[config.mk]
export PLATFORM = asap7
export DESIGN_NAME = smb_serial_tx
export DESIGN_NICKNAME = d
export VERILOG_FILES = /design/src/rtl/smb_pkg.sv /design/src/rtl/smb_shift_reg.sv /design/src/rtl/smb_serial_tx.sv
export SDC_FILE = /design/constraint.sdc
export NUM_CORES = 1
export LEC_CHECK = 0
export ABC_AREA = 1
export BUFFER_PORTS_ARGS = -buffer_cell BUFx2_ASAP7_75t_R
export CAP_MARGIN = 25
export CELL_PAD_IN_SITES_DETAIL_PLACEMENT = 1
export CELL_PAD_IN_SITES_GLOBAL_PLACEMENT = 2
export CORE_ASPECT_RATIO = 1.25
export CORE_MARGIN = 2
export CORE_UTILIZATION = 40
export CORNER = TC
export DETAILED_ROUTE_END_ITERATION = 12
export PLACE_DENSITY_LB_ADDON = 0.1
export SYNTH_ARGS = -nofsm -noshare
export SYNTH_HDL_FRONTEND = slang
export SYNTH_HIERARCHICAL = 1
export SYNTH_MINIMUM_KEEP_SIZE = 0
export SYNTH_SLANG_ARGS = --single-unit
export TNS_END_PERCENT = 50
[constraint.sdc]
# times in ps, capacitances in fF
create_clock -name clk -period 784 [get_ports clk]
set_clock_uncertainty 5 [all_clocks]
set_input_delay 78.4 -clock clk [delete_from_list [all_inputs] [get_ports clk]]
set_output_delay 78.4 -clock clk [all_outputs]
set_load 3 [all_outputs]
[src/rtl/smb_pkg.sv]
// Shared definitions for the serial message bus transmitter and receiver.
package smb_pkg;

  // Transmitter frame sequencing states.
  typedef enum logic [2:0] {
    IDLE,
    START,
    ADDR,
    DATA,
    GAP
  } smb_tx_state_t;

  // Line level of the start bit that opens every frame.
  localparam logic SMB_START_BIT = 1'b0;
  // Line level between frames and after reset.
  localparam logic SMB_IDLE_LVL  = 1'b1;

  // Number of bit cycles in one frame: start bit, port field, data field.
  function automatic int smb_frame_len(input int port_w, input int data_w);
    return 1 + port_w + data_w;
  endfunction

endpackage

[src/rtl/smb_shift_reg.sv]
// Loadable MSB-first parallel-in / serial-out register.
module smb_shift_reg #(
  parameter int WIDTH = 6
) (
  input  logic             clk,
  input  logic             rst,
  input  logic             i_load,
  input  logic             i_shift,
  input  logic [WIDTH-1:0] i_data,
  output logic             o_msb
);

  logic [WIDTH-1:0] r_bits;

  // Each bit either loads, takes its lower neighbour on a shift, or holds.
  // Zeros enter at the bottom so a drained register reads back as 0.
  genvar gi;
  generate
    for (gi = 0; gi < WIDTH; gi = gi + 1) begin : g_bit
      logic w_below;
      if (gi == 0) begin : g_lsb
        assign w_below = 1'b0;
      end else begin : g_upper
        assign w_below = r_bits[gi-1];
      end

      // Per-bit storage: load wins over shift.
      always_ff @(posedge clk or posedge rst) begin
        if (rst) begin
          r_bits[gi] <= 1'b0;
        end else if (i_load) begin
          r_bits[gi] <= i_data[gi];
        end else if (i_shift) begin
          r_bits[gi] <= w_below;
        end
      end
    end
  endgenerate

  assign o_msb = r_bits[WIDTH-1];

endmodule

[src/rtl/smb_serial_tx.sv]
// Serial message bus transmitter: accepts one (port, data) message at a time
// and sends it as start bit, port field, data field, followed by an idle gap.
module smb_serial_tx #(
  parameter int PORT_W = 2,
  parameter int DATA_W = 4,
  parameter int GAP    = 2
) (
  input  logic              clk,
  input  logic              rst,
  input  logic              tx_valid,
  output logic              tx_ready,
  input  logic [PORT_W-1:0] tx_port,
  input  logic [DATA_W-1:0] tx_data,
  output logic              ser_out,
  output logic              busy,
  output logic              frame_done
);

  // Imported inside the body so the GAP parameter keeps its name; the GAP
  // state is always referenced with its package prefix.
  import smb_pkg::*;

  localparam int SR_W    = smb_frame_len(PORT_W, DATA_W) - 1;
  localparam int MAX_A   = (PORT_W > DATA_W) ? PORT_W : DATA_W;
  localparam int CNT_MAX = (MAX_A > GAP) ? MAX_A : GAP;
  localparam int CNT_W   = $clog2(CNT_MAX + 1);

  // Counter reload values: each phase counts down to zero.
  localparam logic [CNT_W-1:0] C_PORT_LAST = CNT_W'(PORT_W - 1);
  localparam logic [CNT_W-1:0] C_DATA_LAST = CNT_W'(DATA_W - 1);
  localparam logic [CNT_W-1:0] C_GAP_LAST  = (GAP > 0) ? CNT_W'(GAP - 1) : '0;

  smb_tx_state_t    r_state;
  smb_tx_state_t    r_state_next;
  logic [CNT_W-1:0] r_cnt;
  logic [CNT_W-1:0] r_cnt_next;
  logic             r_ser;
  logic             r_ser_next;
  logic             w_load;
  logic             w_shift;
  logic             w_msb;

  smb_shift_reg #(
    .WIDTH (SR_W)
  ) u_shift (
    .clk     (clk),
    .rst     (rst),
    .i_load  (w_load),
    .i_shift (w_shift),
    .i_data  ({tx_port, tx_data}),
    .o_msb   (w_msb)
  );

  // State, bit counter and registered line level.
  always_ff @(posedge clk or posedge rst) begin
    if (rst) begin
      r_state <= IDLE;
      r_cnt   <= '0;
      r_ser   <= SMB_IDLE_LVL;
    end else begin
      r_state <= r_state_next;
      r_cnt   <= r_cnt_next;
      r_ser   <= r_ser_next;
    end
  end

  // Next state plus the line level for the next cycle. The line register is
  // loaded one edge ahead, so the bit leaving the shift register here is the
  // one shown while the FSM sits in the following state.
  always_comb begin
    r_state_next = r_state;
    r_cnt_next   = r_cnt;
    r_ser_next   = SMB_IDLE_LVL;
    w_load       = 1'b0;
    w_shift      = 1'b0;
    case (r_state)
      IDLE: begin
        if (tx_valid) begin
          r_state_next = START;
          w_load       = 1'b1;
          r_ser_next   = SMB_START_BIT;
        end
      end
      START: begin
        r_state_next = ADDR;
        r_cnt_next   = C_PORT_LAST;
        r_ser_next   = w_msb;
        w_shift      = 1'b1;
      end
      ADDR: begin
        r_ser_next = w_msb;
        w_shift    = 1'b1;
        if (r_cnt == '0) begin
          r_state_next = DATA;
          r_cnt_next   = C_DATA_LAST;
        end else begin
          r_cnt_next = r_cnt - 1'b1;
        end
      end
      DATA: begin
        if (r_cnt == '0) begin
          r_cnt_next = C_GAP_LAST;
          if (GAP > 0) begin
            r_state_next = smb_pkg::GAP;
          end else begin
            r_state_next = IDLE;
          end
        end else begin
          r_ser_next = w_msb;
          w_shift    = 1'b1;
          r_cnt_next = r_cnt - 1'b1;
        end
      end
      smb_pkg::GAP: begin
        if (r_cnt == '0) begin
          r_state_next = IDLE;
        end else begin
          r_cnt_next = r_cnt - 1'b1;
        end
      end
      default: begin
        r_state_next = IDLE;
        r_cnt_next   = '0;
      end
    endcase
  end

  // Ready is held low during reset even though the state already reads IDLE.
  assign tx_ready   = (r_state == IDLE) && !rst;
  assign busy       = (r_state != IDLE);
  assign frame_done = (r_state == DATA) && (r_cnt == '0);
  assign ser_out    = r_ser;

endmodule

After elaboration in Yosys (flattened, before gate mapping)
Index checks and enable logic that the tools add are counted.

operators by class
  bitwise gates (word level) = 1
  equal/unequal tests = 9
  reduce and logical (&&, ||, !) cells = 10
  multiplexer cells = 28
  add/sub/neg operators = 1

operators with widths
  cell                   number
  $pmux W3 S5            2
  $mux W3                7
  $mux W1                17
  $ne A2 B2 Y1 const B   5
  $eq A3 B2 Y1 const B   2
  $logic_not A3 Y1       2
  $reduce_and A4 Y1      1
  $eq A3 B1 Y1 const B   1
  $eq A3 B3 Y1 const B   1
  $pmux W1 S3            1
  $reduce_bool A3 Y1     1
  $sub A3 B1 Y3 const B  1
  $logic_and A1 B1 Y1    2
  $pmux W1 S2            1
  $reduce_and A2 Y1      1
  $reduce_bool A2 Y1     1
  $reduce_or A2 Y1       1
  $logic_not A1 Y1       1
  $not A1 Y1             1

storage, ports and cells
  logic and storage cells = 58
  bits in registers = 13
  output and inout bits = 4
  input bits = 9

Longest topological paths before layout
Gate-level depths: netlist of the first run.

  depth in word-level cells = 5
  mapped depth = 8
  mapped depth without buffers = 8

Modules after synthesis
The synthesis of the first run kept the hierarchy.

modules (own cells, without submodules)
  module         cells an instance  sequential area each (um^2)  area each (um^2)  times used
  smb_serial_tx  65                 2.654                        8.048             1
  smb_shift_reg  41                 2.274                        5.686             1

Worst setup path before layout of the first run
OpenSTA, ideal clock, no wires.

  kind = register -> register
  start point = register r_state[1]
  end point = register u_shift.r_bits[0] (netlist: u_shift/g_bit[1].w_below)
  clock period less this slack = 291.2 ps
  setup slack = 492.8 ps
  path buffers = 0
  data required time = 751.0 ps
  setup time = 28.0 ps
  stages on the path, launching flop included = 8
  arrival = 258.2 ps
  path through = DFFASRHQNx1 -> INVx2 -> NAND3x1 -> NOR2x1 -> OR3x1 -> INVx2 -> NAND2x2 -> OAI22x1

on the way
  cells in the longest elaborated chain, start to end = 4
  elaborated cells on any way between the ends = 9
  those cells by class = eq/ne (3); mux (3); reduce/logical (3)

ends and longest elaborated chain
  what                                                 RTL line             RTL
  start, declared                                      smb_serial_tx.sv:33  smb_tx_state_t r_state;
  start signal, assigned                               smb_serial_tx.sv:61  r_state <= r_state_next;
  $eq A3 B2 Y1 / $eq A3 B1 Y1 (equally long branches)  smb_serial_tx.sv:76  case (r_state)
  $reduce_or A2 Y1 (no source line)                    --
  $pmux W1 S2 (*)                                      smb_serial_tx.sv:76
  via w_shift                                          smb_serial_tx.sv:40  logic w_shift;
  $reduce_bool A2 Y1 (no source line) (*)              --
  end signal, assigned by index                        smb_shift_reg.sv:32  r_bits[gi] <= i_data[gi];
  end signal, assigned by index                        smb_shift_reg.sv:34  r_bits[gi] <= w_below;
  end, declared                                        smb_shift_reg.sv:13  logic [WIDTH-1:0] r_bits;

Mark *: on every way through the listed nets, which the timed path passes. The rest lies on a longest branch.
A chain may end at the register's enable or synchronous reset.

Worst setup path in the final report of the first run
  start point = register r_state[1]
  end point = output port tx_ready

on the way
  cells in the longest elaborated chain, start to end = 2

ends and longest elaborated chain
  what                 RTL line              RTL
  $logic_not A3 Y1     smb_serial_tx.sv:129  assign tx_ready = (r_state == IDLE) && !rst;
  $logic_and A1 B1 Y1  smb_serial_tx.sv:129
  end, declared        smb_serial_tx.sv:11   output logic tx_ready,

Every way passes these cells.

==> summary.txt, run 1 <==
Status
  • Status: finished clean

Cells and area
  • Area Overhead vs Synth: 20.7%
  • Post-Layout Cell Count: 178
  • Multi-input gate area: 7.55 µm²
  • Register area: 4.93 µm²
  • Layout cell share with drive strength beyond 1: 0.326
  • Fillers: 249
  • Most frequent cells in the layout: INVx1 (16), BUFx2 (16), DFFASRHQNx1 (13), TIEHIx1 (13)
  • Final nets: 142
  • # diodes: 0

Timing
  • Endpoints failing setup: 0
  • Fin. Hold Viols: 0
  • Final min period: 328 ps
  • Slew @ Worst Pin: 77.6 ps
  • Worst rel slew slack: 0.757
  • Max Clock Freq: 3050 MHz
  • TNS Setup: 0 ps
  • Pins over their slew limit: 0
  • Crit share post-route: 0.418
  • Unrepaired setup endpoints after global routing: false

Placement
  • Post-DP HPWL: 214 µm
  • GPL Wtd Cong: 0.499
  • DP Cell Count: 174
  • Port Buffers: 12

Die
  • Chip Height: 10.6 µm
  • Initial core utilization: 0.427
  • I/O pin count: 13
  • Core footprint: 32.2 µm²
  • Row count: 23
  • Die area: 97.5 µm²
  • Die Width: 9.24 µm

Clocking
  • Post-CTS Hold Fix Bufs: 0
  • Clock Path Buffers: 2
  • Clk Latency, worst-skew pair: 42 ps
  • H-Tree Depth: 1
  • TritonCTS buffer count: 3
  • Post-CTS Setup Bufs: 0
  • Root Buffer: BUFx2
  • Sinks on Clock Net: 13
  • PostCTS Resize Cnt: 0
  • CTS tree: done
  • Reg clk slew, reported paths: 26 ps

Detailed routing
  • Initial DRT Pass Iterations: 3
  • Routed WL: 252 µm
  • DRC Markers: 0
  • Routed wire per std cell: 1.42 µm
  • Routed vias/inst: 4.98
  • Routed vias: 886
  • Iteration-0 DRC Markers: 3
  • Final ANT Viol Nets: 0

Critical path
  • Reg2reg setup slack: 476 ps
  • Crit path max fanout: 7
  • Crit path max-delay family: flip-flops
  • Critical path's largest stage delay: 90 ps
  • Setup CP Type: reg -> out
  • Type of destination of the critical path: output port
  • Crit path DAT: 244 ps
  • Crit path required time: 701 ps
  • Cell chain of the critical path: NAND2x2 > NOR2x2 > AND2x2 > BUFx2
  • Reg2Reg Depth: 8
  • Slowest-stage cell, CP: DFFASRHQNx1
  • Critical path buffers and inverters: 1
  • R2R Path End: u_shift/g_bit[5].w_below$_DFFE_PP0P_
  • CP Launch Type: flip-flop
  • Reg2Reg Launch Point: r_cnt[0]$_DFFE_PP0P_

Worst hold path
  • Hold Path Class: in -> async

Yosys
  • Sequential cell area fraction in the yosys report: 0.359
  • Post-synthesis register bit count: 13
  • Synth warnings: 33
  • Cell area after synthesis: 13.7 µm²
  • Post-synthesis xor/xnor area fraction: 0.0117
  • Post-synthesis adder-cell area fraction: 0
  • Simple-gate portion of the synthesized area: 0.373
  • Compound-gate portion of the synthesized area: 0.166
  • Mean Syn Cell Area: 0.130 µm²
  • Largest family of logic cells by synthesized area: simple AND/OR/NAND/NOR gates
  • Yosys cell types: 24
  • Syn Inst Count: 106
  • Async S/R FF share, synth: 1.00
  • Top_reg_cell synth: DFFASRHQNx1

Power and ir drop
  • Static leakage: 10.5 nW
  • Pwr Density: 8330 nW/µm²
  • VDD IR max: 3.84 mV

Job
  • Max-Cap Viols: 0

Global routing
  • First-pass GRT wire length: 435 µm
  • Overall routing resource usage: 0.0347
  • Total gr overflow: 0
  • Vias in the first global route: 972
  • Largest net degree at the start of global routing: 15
==> per-stage QoR <==
stage / utilization / setup WS, ps / power, mW / hold slack, ps / area [µm²]
final: 0.515 / 456 / 0.138 / 36.8 / 16.6
after global routing: 0.515 / 447 / 0.145 / 36.8 / 16.6
after CTS: 0.515 / 455 / 0.139 / 37.4 / 16.6
after detailed placement: 0.506 / 477 / 0.128 / 53.7 / 16.3
after global placement: 0.506 / 480 / 0.127 / 53.0 / 16.3
after floorplan: - / 493 / 0.117 / 51.1 / 14.2
==> final cells by class <==
class | count | share of cell area
multi-input cells | 69 | 0.456
inverters | 21 | 0.0616
repair buffers | 12 | 0.0528
well taps | 46 | 0.0809
clock buffers | 4 | 0.0176
flip-flops and latches | 13 | 0.297
tie cells | 13 | 0.0343
==> sequential cells by signal, summed over array words and instances (netlist names) <==
name                   cells
u_shift/g_bit.w_below      5
ser_out                    1
r_cnt                      3
u_shift/o_msb              1
r_state                    3
==> worst register-to-register path: stages, from the launching register on <==
cell and delay [ps]:
DFFASRHQNx1 85, NAND2x1 28, NOR2x1 25, NOR2x1 28
OR3x1 39, INVx2 20, NAND2x2 26, OAI21x1 22
NAND2x2 13
==> worst max-delay path by stage <==
stage / start / to / slack [ps] / depth (start not counted)
after floorplan: r_state[1]$_DFFE_PP0P_ / u_shift/g_bit[1].w_below$_DFFE_PP0P_ / 493 / 7
after global placement: r_cnt[0]$_DFFE_PP0P_ / u_shift/g_bit[3].w_below$_DFFE_PP0P_ / 480 / 8
after detailed placement: r_state[1]$_DFFE_PP0P_ / u_shift/g_bit[1].w_below$_DFFE_PP0P_ / 477 / 7
after CTS: r_state[1]$_DFFE_PP0P_ / tx_ready / 455 / 4
after global routing: r_state[1]$_DFFE_PP0P_ / tx_ready / 447 / 4
final: r_state[1]$_DFFE_PP0P_ / tx_ready / 456 / 4
==> Yosys cell counts (3+ instances only) <==
master	count	area share
DFFASRHQNx1	13	0.36
NAND3x1	3	0.035
INVx2	3	0.013
AND2x2	9	0.057
OAI21x1	10	0.085
NOR2x1	9	0.057
NAND2x1	10	0.064
INVx1	16	0.051
NAND2x2	6	0.064
OR3x1	7	0.045
==> per-layer routing <==
layer	vias to the layer above	global-route usage	routed length (µm)
M1	367	-	-
M2	486	0.0597	81
M3	23	0.0817	151
M4	10	0.0131	12
M5	0	0.0112	8
M6	0	0	0
M7	-	0	0
==> power breakdown <==
part | switching, mW | internal, mW
Combinational | 0.0537 | 0.0337
Sequential | 0.00996 | 0.0290
Clock | 0.00655 | 0.00519
==> logic make-up after synthesis <==
group                  after synthesis
AND/OR/NAND/NOR                     49
XOR/XNOR                             1
buffers and inverters               22
AO/OA/AOI/OAI                       19
other                                2
flip-flops                          13
No activity file was read; power rests on OpenSTA's default activity.
==> run 2, diff against run 1 <==
--- a/config.mk
+++ b/config.mk
@@ -12,7 +12,7 @@
 export CELL_PAD_IN_SITES_GLOBAL_PLACEMENT = 2
 export CORE_ASPECT_RATIO = 1.25
 export CORE_MARGIN = 2
-export CORE_UTILIZATION = 40
+export CORE_UTILIZATION = 34
 export CORNER = TC
 export DETAILED_ROUTE_END_ITERATION = 12
 export PLACE_DENSITY_LB_ADDON = 0.1
==> constraint.sdc (replaced) <==
# times in ps, capacitances in fF
create_clock -name clk -period 290 [get_ports clk]
set_clock_uncertainty 5 [all_clocks]
set_input_delay 29 -clock clk [delete_from_list [all_inputs] [get_ports clk]]
set_output_delay 29 -clock clk [all_outputs]
set_load 3 [all_outputs]
==> summary.txt, run 2 (synthesis gave the netlist of run 1 again) <==
Detailed routing
  • Final ANT Viol Nets: 0 (unchanged)
  • Routed vias/inst: 4.74 (-4.7%)
  • Iteration-0 DRC Markers: 9 (+6)
  • Routed WL: 267 µm (+6.0%)
  • DRC Markers: 0 (unchanged)
  • Initial DRT Pass Iterations: 2 (-1)
  • Routed wire per std cell: 1.38 µm (-2.8%)
  • Routed vias: 920 (+3.8%)

Global routing
  • First-pass GRT wire length: 452 µm (+3.9%)
  • M3 Use GR: 0.0734 (-0.00830)
  • M4 usage: 0.00429 (-0.00879)
  • M2 Use GR: 0.0631 (+0.00347)
  • Overall routing resource usage: 0.0335 (-0.00116)
  • Vias in the first global route: 969 (-0.31%)
  • Total gr overflow: 0 (unchanged)
  • Largest net degree at the start of global routing: 10 (-5)
  • Layer with the highest usage: M3

Critical path
  • CP Launch Type: flip-flop
  • R2R Path End: u_shift/g_bit[2].w_below$_DFFE_PP0P_
  • Setup CP Type: reg -> out
  • Crit path max fanout: 6 (-1)
  • Crit path DAT: 248 ps (+3 ps)
  • Reg2Reg Depth: 7 (-1)
  • Type of destination of the critical path: output port
  • Crit path required time: 256 ps (-445 ps)
  • Reg2reg setup slack: 14 ps (-463 ps)
  • Reg2Reg Launch Point: r_state[1]$_DFFE_PP0P_

Cells and area
  • Max reg flops: 5 (unchanged)
  • Final nets: 154 (+8.5%)
  • Final Util: 0.467 (-0.0476)
  • # diodes: 0 (unchanged)
  • Commonest non-fill, non-tap cell in the layout: BUFx2
  • Most frequent cells in the layout: BUFx2 (19), INVx1 (16), DFFASRHQNx1 (13), TIEHIx1 (13)
  • Layout cell share with drive strength beyond 1: 0.389 (+0.0631)
  • Area Overhead vs Synth: 29.0%

Placement
  • Setup slack at placement: 14.0 ps (-463 ps)
  • GPL Wtd Cong: 0.492 (-1.5%)
  • Port Buffers: 12 (unchanged)
  • Post-DP HPWL: 233 µm (+8.8%)

Die
  • Initial core utilization: 0.362 (-0.0643)
  • Chip Height: 11.1 µm (+5.3%)
  • Core footprint: 37.9 µm² (+18%)
  • Die Width: 9.68 µm (+4.8%)
  • I/O pin count: 13 (unchanged)
  • Die area: 108 µm² (+10%)
  • Row count: 25 (+8.7%)

Power and ir drop
  • Power share of the clock group: 0.079 (-0.006)
  • Pwr Density: 22400 nW/µm² (+170%)
  • Gate power share: 0.673 (+0.040)
  • Switching share of power: 0.489 (-0.0201)
  • Static leakage: 12.0 nW (+14%)
  • Internal: 203 µW (+200%)
  • VDD IR max: 7.23 mV (+88%)
  • Sw Pwr: 194 µW (+180%)
  • Sequential fraction of design power: 0.248 (-0.034)

Job
  • Max-Cap Viols: 0 (unchanged)

Timing
  • Slew @ Worst Pin: 73.5 ps (-4.08 ps)
  • Final min period: 282 ps
  • Unrepaired setup endpoints after global routing: false
  • Endpoints failing setup: 0 (unchanged)
  • TNS Setup: 0 ps (unchanged)
  • Crit share post-route: 0.971
  • Fin. Hold Viols: 0 (unchanged)
  • Worst rel slew slack: 0.770 (+0.0127)
  • Final setup margin: 8.39 ps (-448 ps)
  • Max Clock Freq: 3550 MHz
  • Pins over their slew limit: 0 (unchanged)

Clocking
  • Reg clk slew, reported paths: 25 ps (about the same)
  • H-Tree Depth: 1 (unchanged)
  • Sinks on Clock Net: 13 (unchanged)
  • TritonCTS buffer count: 3 (unchanged)
  • Root Buffer: BUFx2
  • Clk Latency, worst-skew pair: 42 ps (about the same)
  • Clock Path Buffers: 2 (unchanged)
  • CTS tree: done

Worst hold path
  • Hold Path Class: in -> async

Status
  • Status: finished clean
==> run 2: changes by cell type in the layout (fill, tap and decap cells not counted) <==
| cell | delta |
|---|---|
| BUFx3 | +9 |
| BUFx2 | +3 |
| OR3x1 | -1 |
| OR3x2 | +1 |
==> run 2: metal layers <==
| layer | up-vias | routed length, µm |
|---|---|---|
| M5 | 0 | 15 |
| M2 | 494 | 91 |
| M6 | 0 | 0 |
| M3 | 24 | 152 |
| M7 | - | 0 |
| M1 | 391 | - |
| M4 | 11 | 8 |
==> run 2: critical path: stages (launching register included) <==
cell	delay, ps
DFFASRHQNx1	86
NAND2x2	34
NOR2x2	15
BUFx3	24
AND2x2	22
BUFx2	23
==> run 2: how the worst max path moves through the flow <==
stage / from / to / slack (ps) / cells past startpoint
final: r_state[1]$_DFFE_PP0P_ / tx_ready / 8 / 5
after global routing: r_state[1]$_DFFE_PP0P_ / tx_ready / 0.7 / 5
after CTS: r_state[0]$_DFFE_PP0P_ / tx_ready / 2 / 5
after detailed placement: r_state[0]$_DFFE_PP0P_ / u_shift/g_bit[2].w_below$_DFFE_PP0P_ / 14 / 7
after global placement: r_state[0]$_DFFE_PP0P_ / u_shift/g_bit[2].w_below$_DFFE_PP0P_ / 20 / 7
after floorplan: r_state[1]$_DFFE_PP0P_ / u_shift/g_bit[1].w_below$_DFFE_PP0P_ / 3 / 7
==> run 2: metrics by stage <==
step	hold WS [ps]	total power, mW	cell area (µm²)	instances
after floorplan	15.5	0.318	14.2	117
after global placement	38.1	0.365	17.1	186
after detailed placement	38.9	0.367	17.1	186
after CTS	4.62	0.400	17.6	193
after global routing	4.67	0.417	17.7	194
final	5.17	0.397	17.7	194
==> run 2: power groups by stage <==
stage	Clock [mW]	Combinational [mW]	Sequential, mW
after floorplan	0	0.214	0.104
after global placement	0	0.264	0.101
after detailed placement	0	0.265	0.102
after CTS	0.0325	0.267	0.101
after global routing	0.0342	0.282	0.100
final	0.0313	0.268	0.0985
==> run 2: cell type report <==
class	count	area (µm²)
clock buffers	4	0.292
fillers	264	20.2
inverters	21	1.02
multi-input cells	69	7.57
flip-flops and latches	13	4.93
well taps	50	1.46
tie cells	13	0.569
repair buffers	24	1.88
==> run 2: timing repair <==
item,4_1_cts,5_1_grt
gates resized for setup,0,0
setup buffers,0,1
setup endpoints to repair,0,1
hold buffers,3,0
hold endpoints to repair,14,0
==> run 3, diff against run 2 <==
--- a/config.mk
+++ b/config.mk
@@ -10,7 +10,7 @@
 export CAP_MARGIN = 25
 export CELL_PAD_IN_SITES_DETAIL_PLACEMENT = 1
 export CELL_PAD_IN_SITES_GLOBAL_PLACEMENT = 2
-export CORE_ASPECT_RATIO = 1.25
+export CORE_ASPECT_RATIO = 2
 export CORE_MARGIN = 2
 export CORE_UTILIZATION = 34
 export CORNER = TC
==> summary.txt, run 3 (synthesis gave the netlist of run 1 again) <==
Cells and area
  • Most frequent cells in the layout: BUFx2 (19), INVx1 (16), DFFASRHQNx1 (13), TIEHIx1 (13)
  • Area Overhead vs Synth: 33.0%
  • Post-Layout Cell Count: 209 (+7.7%)
  • Max reg flops: 5 (unchanged)
  • Layout cell share with drive strength beyond 1: 0.393 (+0.00421)
  • Commonest non-fill, non-tap cell in the layout: BUFx2
  • Final instance area: 18.3 µm² (+3.1%)
  • Final Util: 0.478 (+0.0102)
  • Final nets: 155 (+0.65%)
  • # diodes: 0 (unchanged)

Critical path
  • Reg2Reg Launch Point: r_state[1]$_DFFE_PP0P_
  • R2R Path End: u_shift/o_msb$_DFFE_PP0P_
  • Slowest-stage cell, CP: DFFASRHQNx1
  • Reg2reg setup slack: 14 ps (about the same)
  • Critical path buffers and inverters: 3 (+1)
  • Setup CP Type: reg -> out
  • Type of destination of the critical path: output port
  • Crit path max-delay family: flip-flops
  • Reg2Reg Depth: 7 (unchanged)
  • Cell chain of the critical path: INVx3 > NOR2x2 > BUFx3 > AND2x2 > BUFx2
  • Critical path's largest stage delay: 86 ps (about the same)
  • Crit path required time: 256 ps (about the same)
  • Crit path DAT: 242 ps (-5 ps)
  • Crit path max fanout: 6 (unchanged)
  • CP Launch Type: flip-flop

Status
  • Status: finished clean

Power and ir drop
  • Gate power share: 0.680 (+0.007)
  • Sequential fraction of design power: 0.242 (-0.006)
  • VDD IR max: 5.67 mV (-22%)
  • Internal: 205 µW (+0.76%)
  • Sw Pwr: 197 µW (+1.6%)
  • Switching share of power: 0.491 (+0.00200)
  • Static leakage: 12.2 nW (+2.1%)
  • Power share of the clock group: 0.079 (about the same)
  • Pwr Density: 22000 nW/µm² (-1.9%)

Timing
  • Final setup margin: 13.8 ps (+5.43 ps)
  • Fin. Hold Viols: 0 (unchanged)
  • Endpoints failing setup: 0 (unchanged)
  • TNS Setup: 0 ps (unchanged)
  • Unrepaired setup endpoints after global routing: false
  • Crit share post-route: 0.952 (-0.0187)
  • Max Clock Freq: 3620 MHz (+2.0%)
  • Slew @ Worst Pin: 64.9 ps (-8.65 ps)
  • Pins over their slew limit: 0 (unchanged)
  • Worst rel slew slack: 0.797 (+0.0270)
  • Final min period: 276 ps (-5.43 ps)

Clocking
  • Root Buffer: BUFx2
  • H-Tree Depth: 1 (unchanged)
  • Clock Path Buffers: 2 (unchanged)
  • Clk Latency, worst-skew pair: 43 ps (about the same)
  • TritonCTS buffer count: 3 (unchanged)
  • Sinks on Clock Net: 13 (unchanged)
  • CTS tree: done
  • PostCTS Resize Cnt: 0 (unchanged)
  • Reg clk slew, reported paths: 25 ps (about the same)

Placement
  • Placed inst area: 17.8 µm² (+3.7%)
  • Setup slack at placement: 13.9 ps (-0.0534 ps)
  • Port Buffers: 12 (unchanged)
  • Post-DP HPWL: 259 µm (+11%)
  • GPL Wtd Cong: 0.526 (+6.9%)
  • DP Cell Count: 202 (+8.6%)

Die
  • I/O pin count: 13 (unchanged)
  • Row count: 32 (+28%)
  • Die Width: 8.49 µm (-12%)
  • Initial core utilization: 0.359 (-0.00331)
  • Die area: 110 µm² (+2.6%)
  • Chip Height: 13.0 µm (+17%)
  • Core footprint: 38.3 µm² (+0.92%)

Global routing
  • Largest net degree at the start of global routing: 9 (-1)
  • Layer with the highest usage: M3
  • M3 Use GR: 0.0872 (+0.0138)
  • First-pass GRT wire length: 489 µm (+8.2%)
  • M2 Use GR: 0.0521 (-0.0110)
  • Total gr overflow: 0 (unchanged)
  • Overall routing resource usage: 0.0354 (+0.00192)
  • Vias in the first global route: 1075 (+11%)
  • M4 usage: 0.00729 (+0.00300)

Detailed routing
  • Iteration-0 DRC Markers: 13 (+4)
  • Initial DRT Pass Iterations: 2 (unchanged)
  • Routed WL: 286 µm (+7.1%)
  • Routed vias/inst: 4.64 (-2.1%)
  • Routed vias: 970 (+5.4%)
  • Routed wire per std cell: 1.37 µm (-0.57%)
  • Final ANT Viol Nets: 0 (unchanged)
  • DRC Markers: 0 (unchanged)

Worst hold path
  • Hold Path Class: in -> async

Job
  • Max-Cap Viols: 0 (unchanged)
run 3: cell count changes in the layout (fill, tap and decap cells not counted), sizes merged:
cell  delta
BUF      +1
run 3: tightest hold or removal path, delay by kind of cell:
| family | cells | cell delay, ps |
|---|---|---|
| buffers and inverters | 3 | 58 |
run 3: layout make-up:
| class | count | area, µm² |
|---|---|---|
| Fill cell | 284 | 20.0 |
| Multi-Input combinational cell | 69 | 7.57 |
| Sequential cell | 13 | 4.93 |
| Timing Repair Buffer | 25 | 2.03 |
| Tap cell | 64 | 1.87 |
| Inverter | 21 | 1.02 |
| Tie cell | 13 | 0.569 |
| Clock buffer | 4 | 0.292 |
run 3: routing by layer:
layer,routed length (µm),part of all wire
M7,0,0
M6,0,0
M5,22,0.077
M4,10,0.035
M3,171,0.60
M2,82,0.29
run 3: through the flow:
step,hold slack (ps),power [mW]
6_report,5.03,0.402
4_1_cts,4.69,0.407
3_3_place_gp,38.7,0.372
5_1_grt,7.25,0.421
3_5_place_dp,38.9,0.375
2_1_floorplan,15.5,0.318
run 3: repair_timing:
action                     in CTS  in global routing
hold buffers                    3                  0
setup endpoints to repair       0                  0
setup buffers                   0                  0
hold endpoints to repair       15                  0
run 3: how the worst max path moves through the flow:
stage / depth (start not counted) / from / endpoint
2_1_floorplan: 7 / r_state[1]$_DFFE_PP0P_ / u_shift/g_bit[1].w_below$_DFFE_PP0P_
3_3_place_gp: 7 / r_state[1]$_DFFE_PP0P_ / u_shift/g_bit[3].w_below$_DFFE_PP0P_
3_5_place_dp: 7 / r_state[1]$_DFFE_PP0P_ / u_shift/g_bit[2].w_below$_DFFE_PP0P_
4_1_cts: 5 / r_state[2]$_DFFE_PP0P_ / tx_ready
5_1_grt: 5 / r_state[2]$_DFFE_PP0P_ / tx_ready
6_report: 5 / r_state[2]$_DFFE_PP0P_ / tx_ready
run 3: power by group through the flow:
stage / logic (mW) / clock network, mW / registers [mW]
2_1_floorplan: 0.214 / 0 / 0.104
6_report: 0.273 / 0.0316 / 0.0972
3_5_place_dp: 0.276 / 0 / 0.0993
3_3_place_gp: 0.273 / 0 / 0.0989
4_1_cts: 0.277 / 0.0325 / 0.0977
5_1_grt: 0.288 / 0.0337 / 0.0988
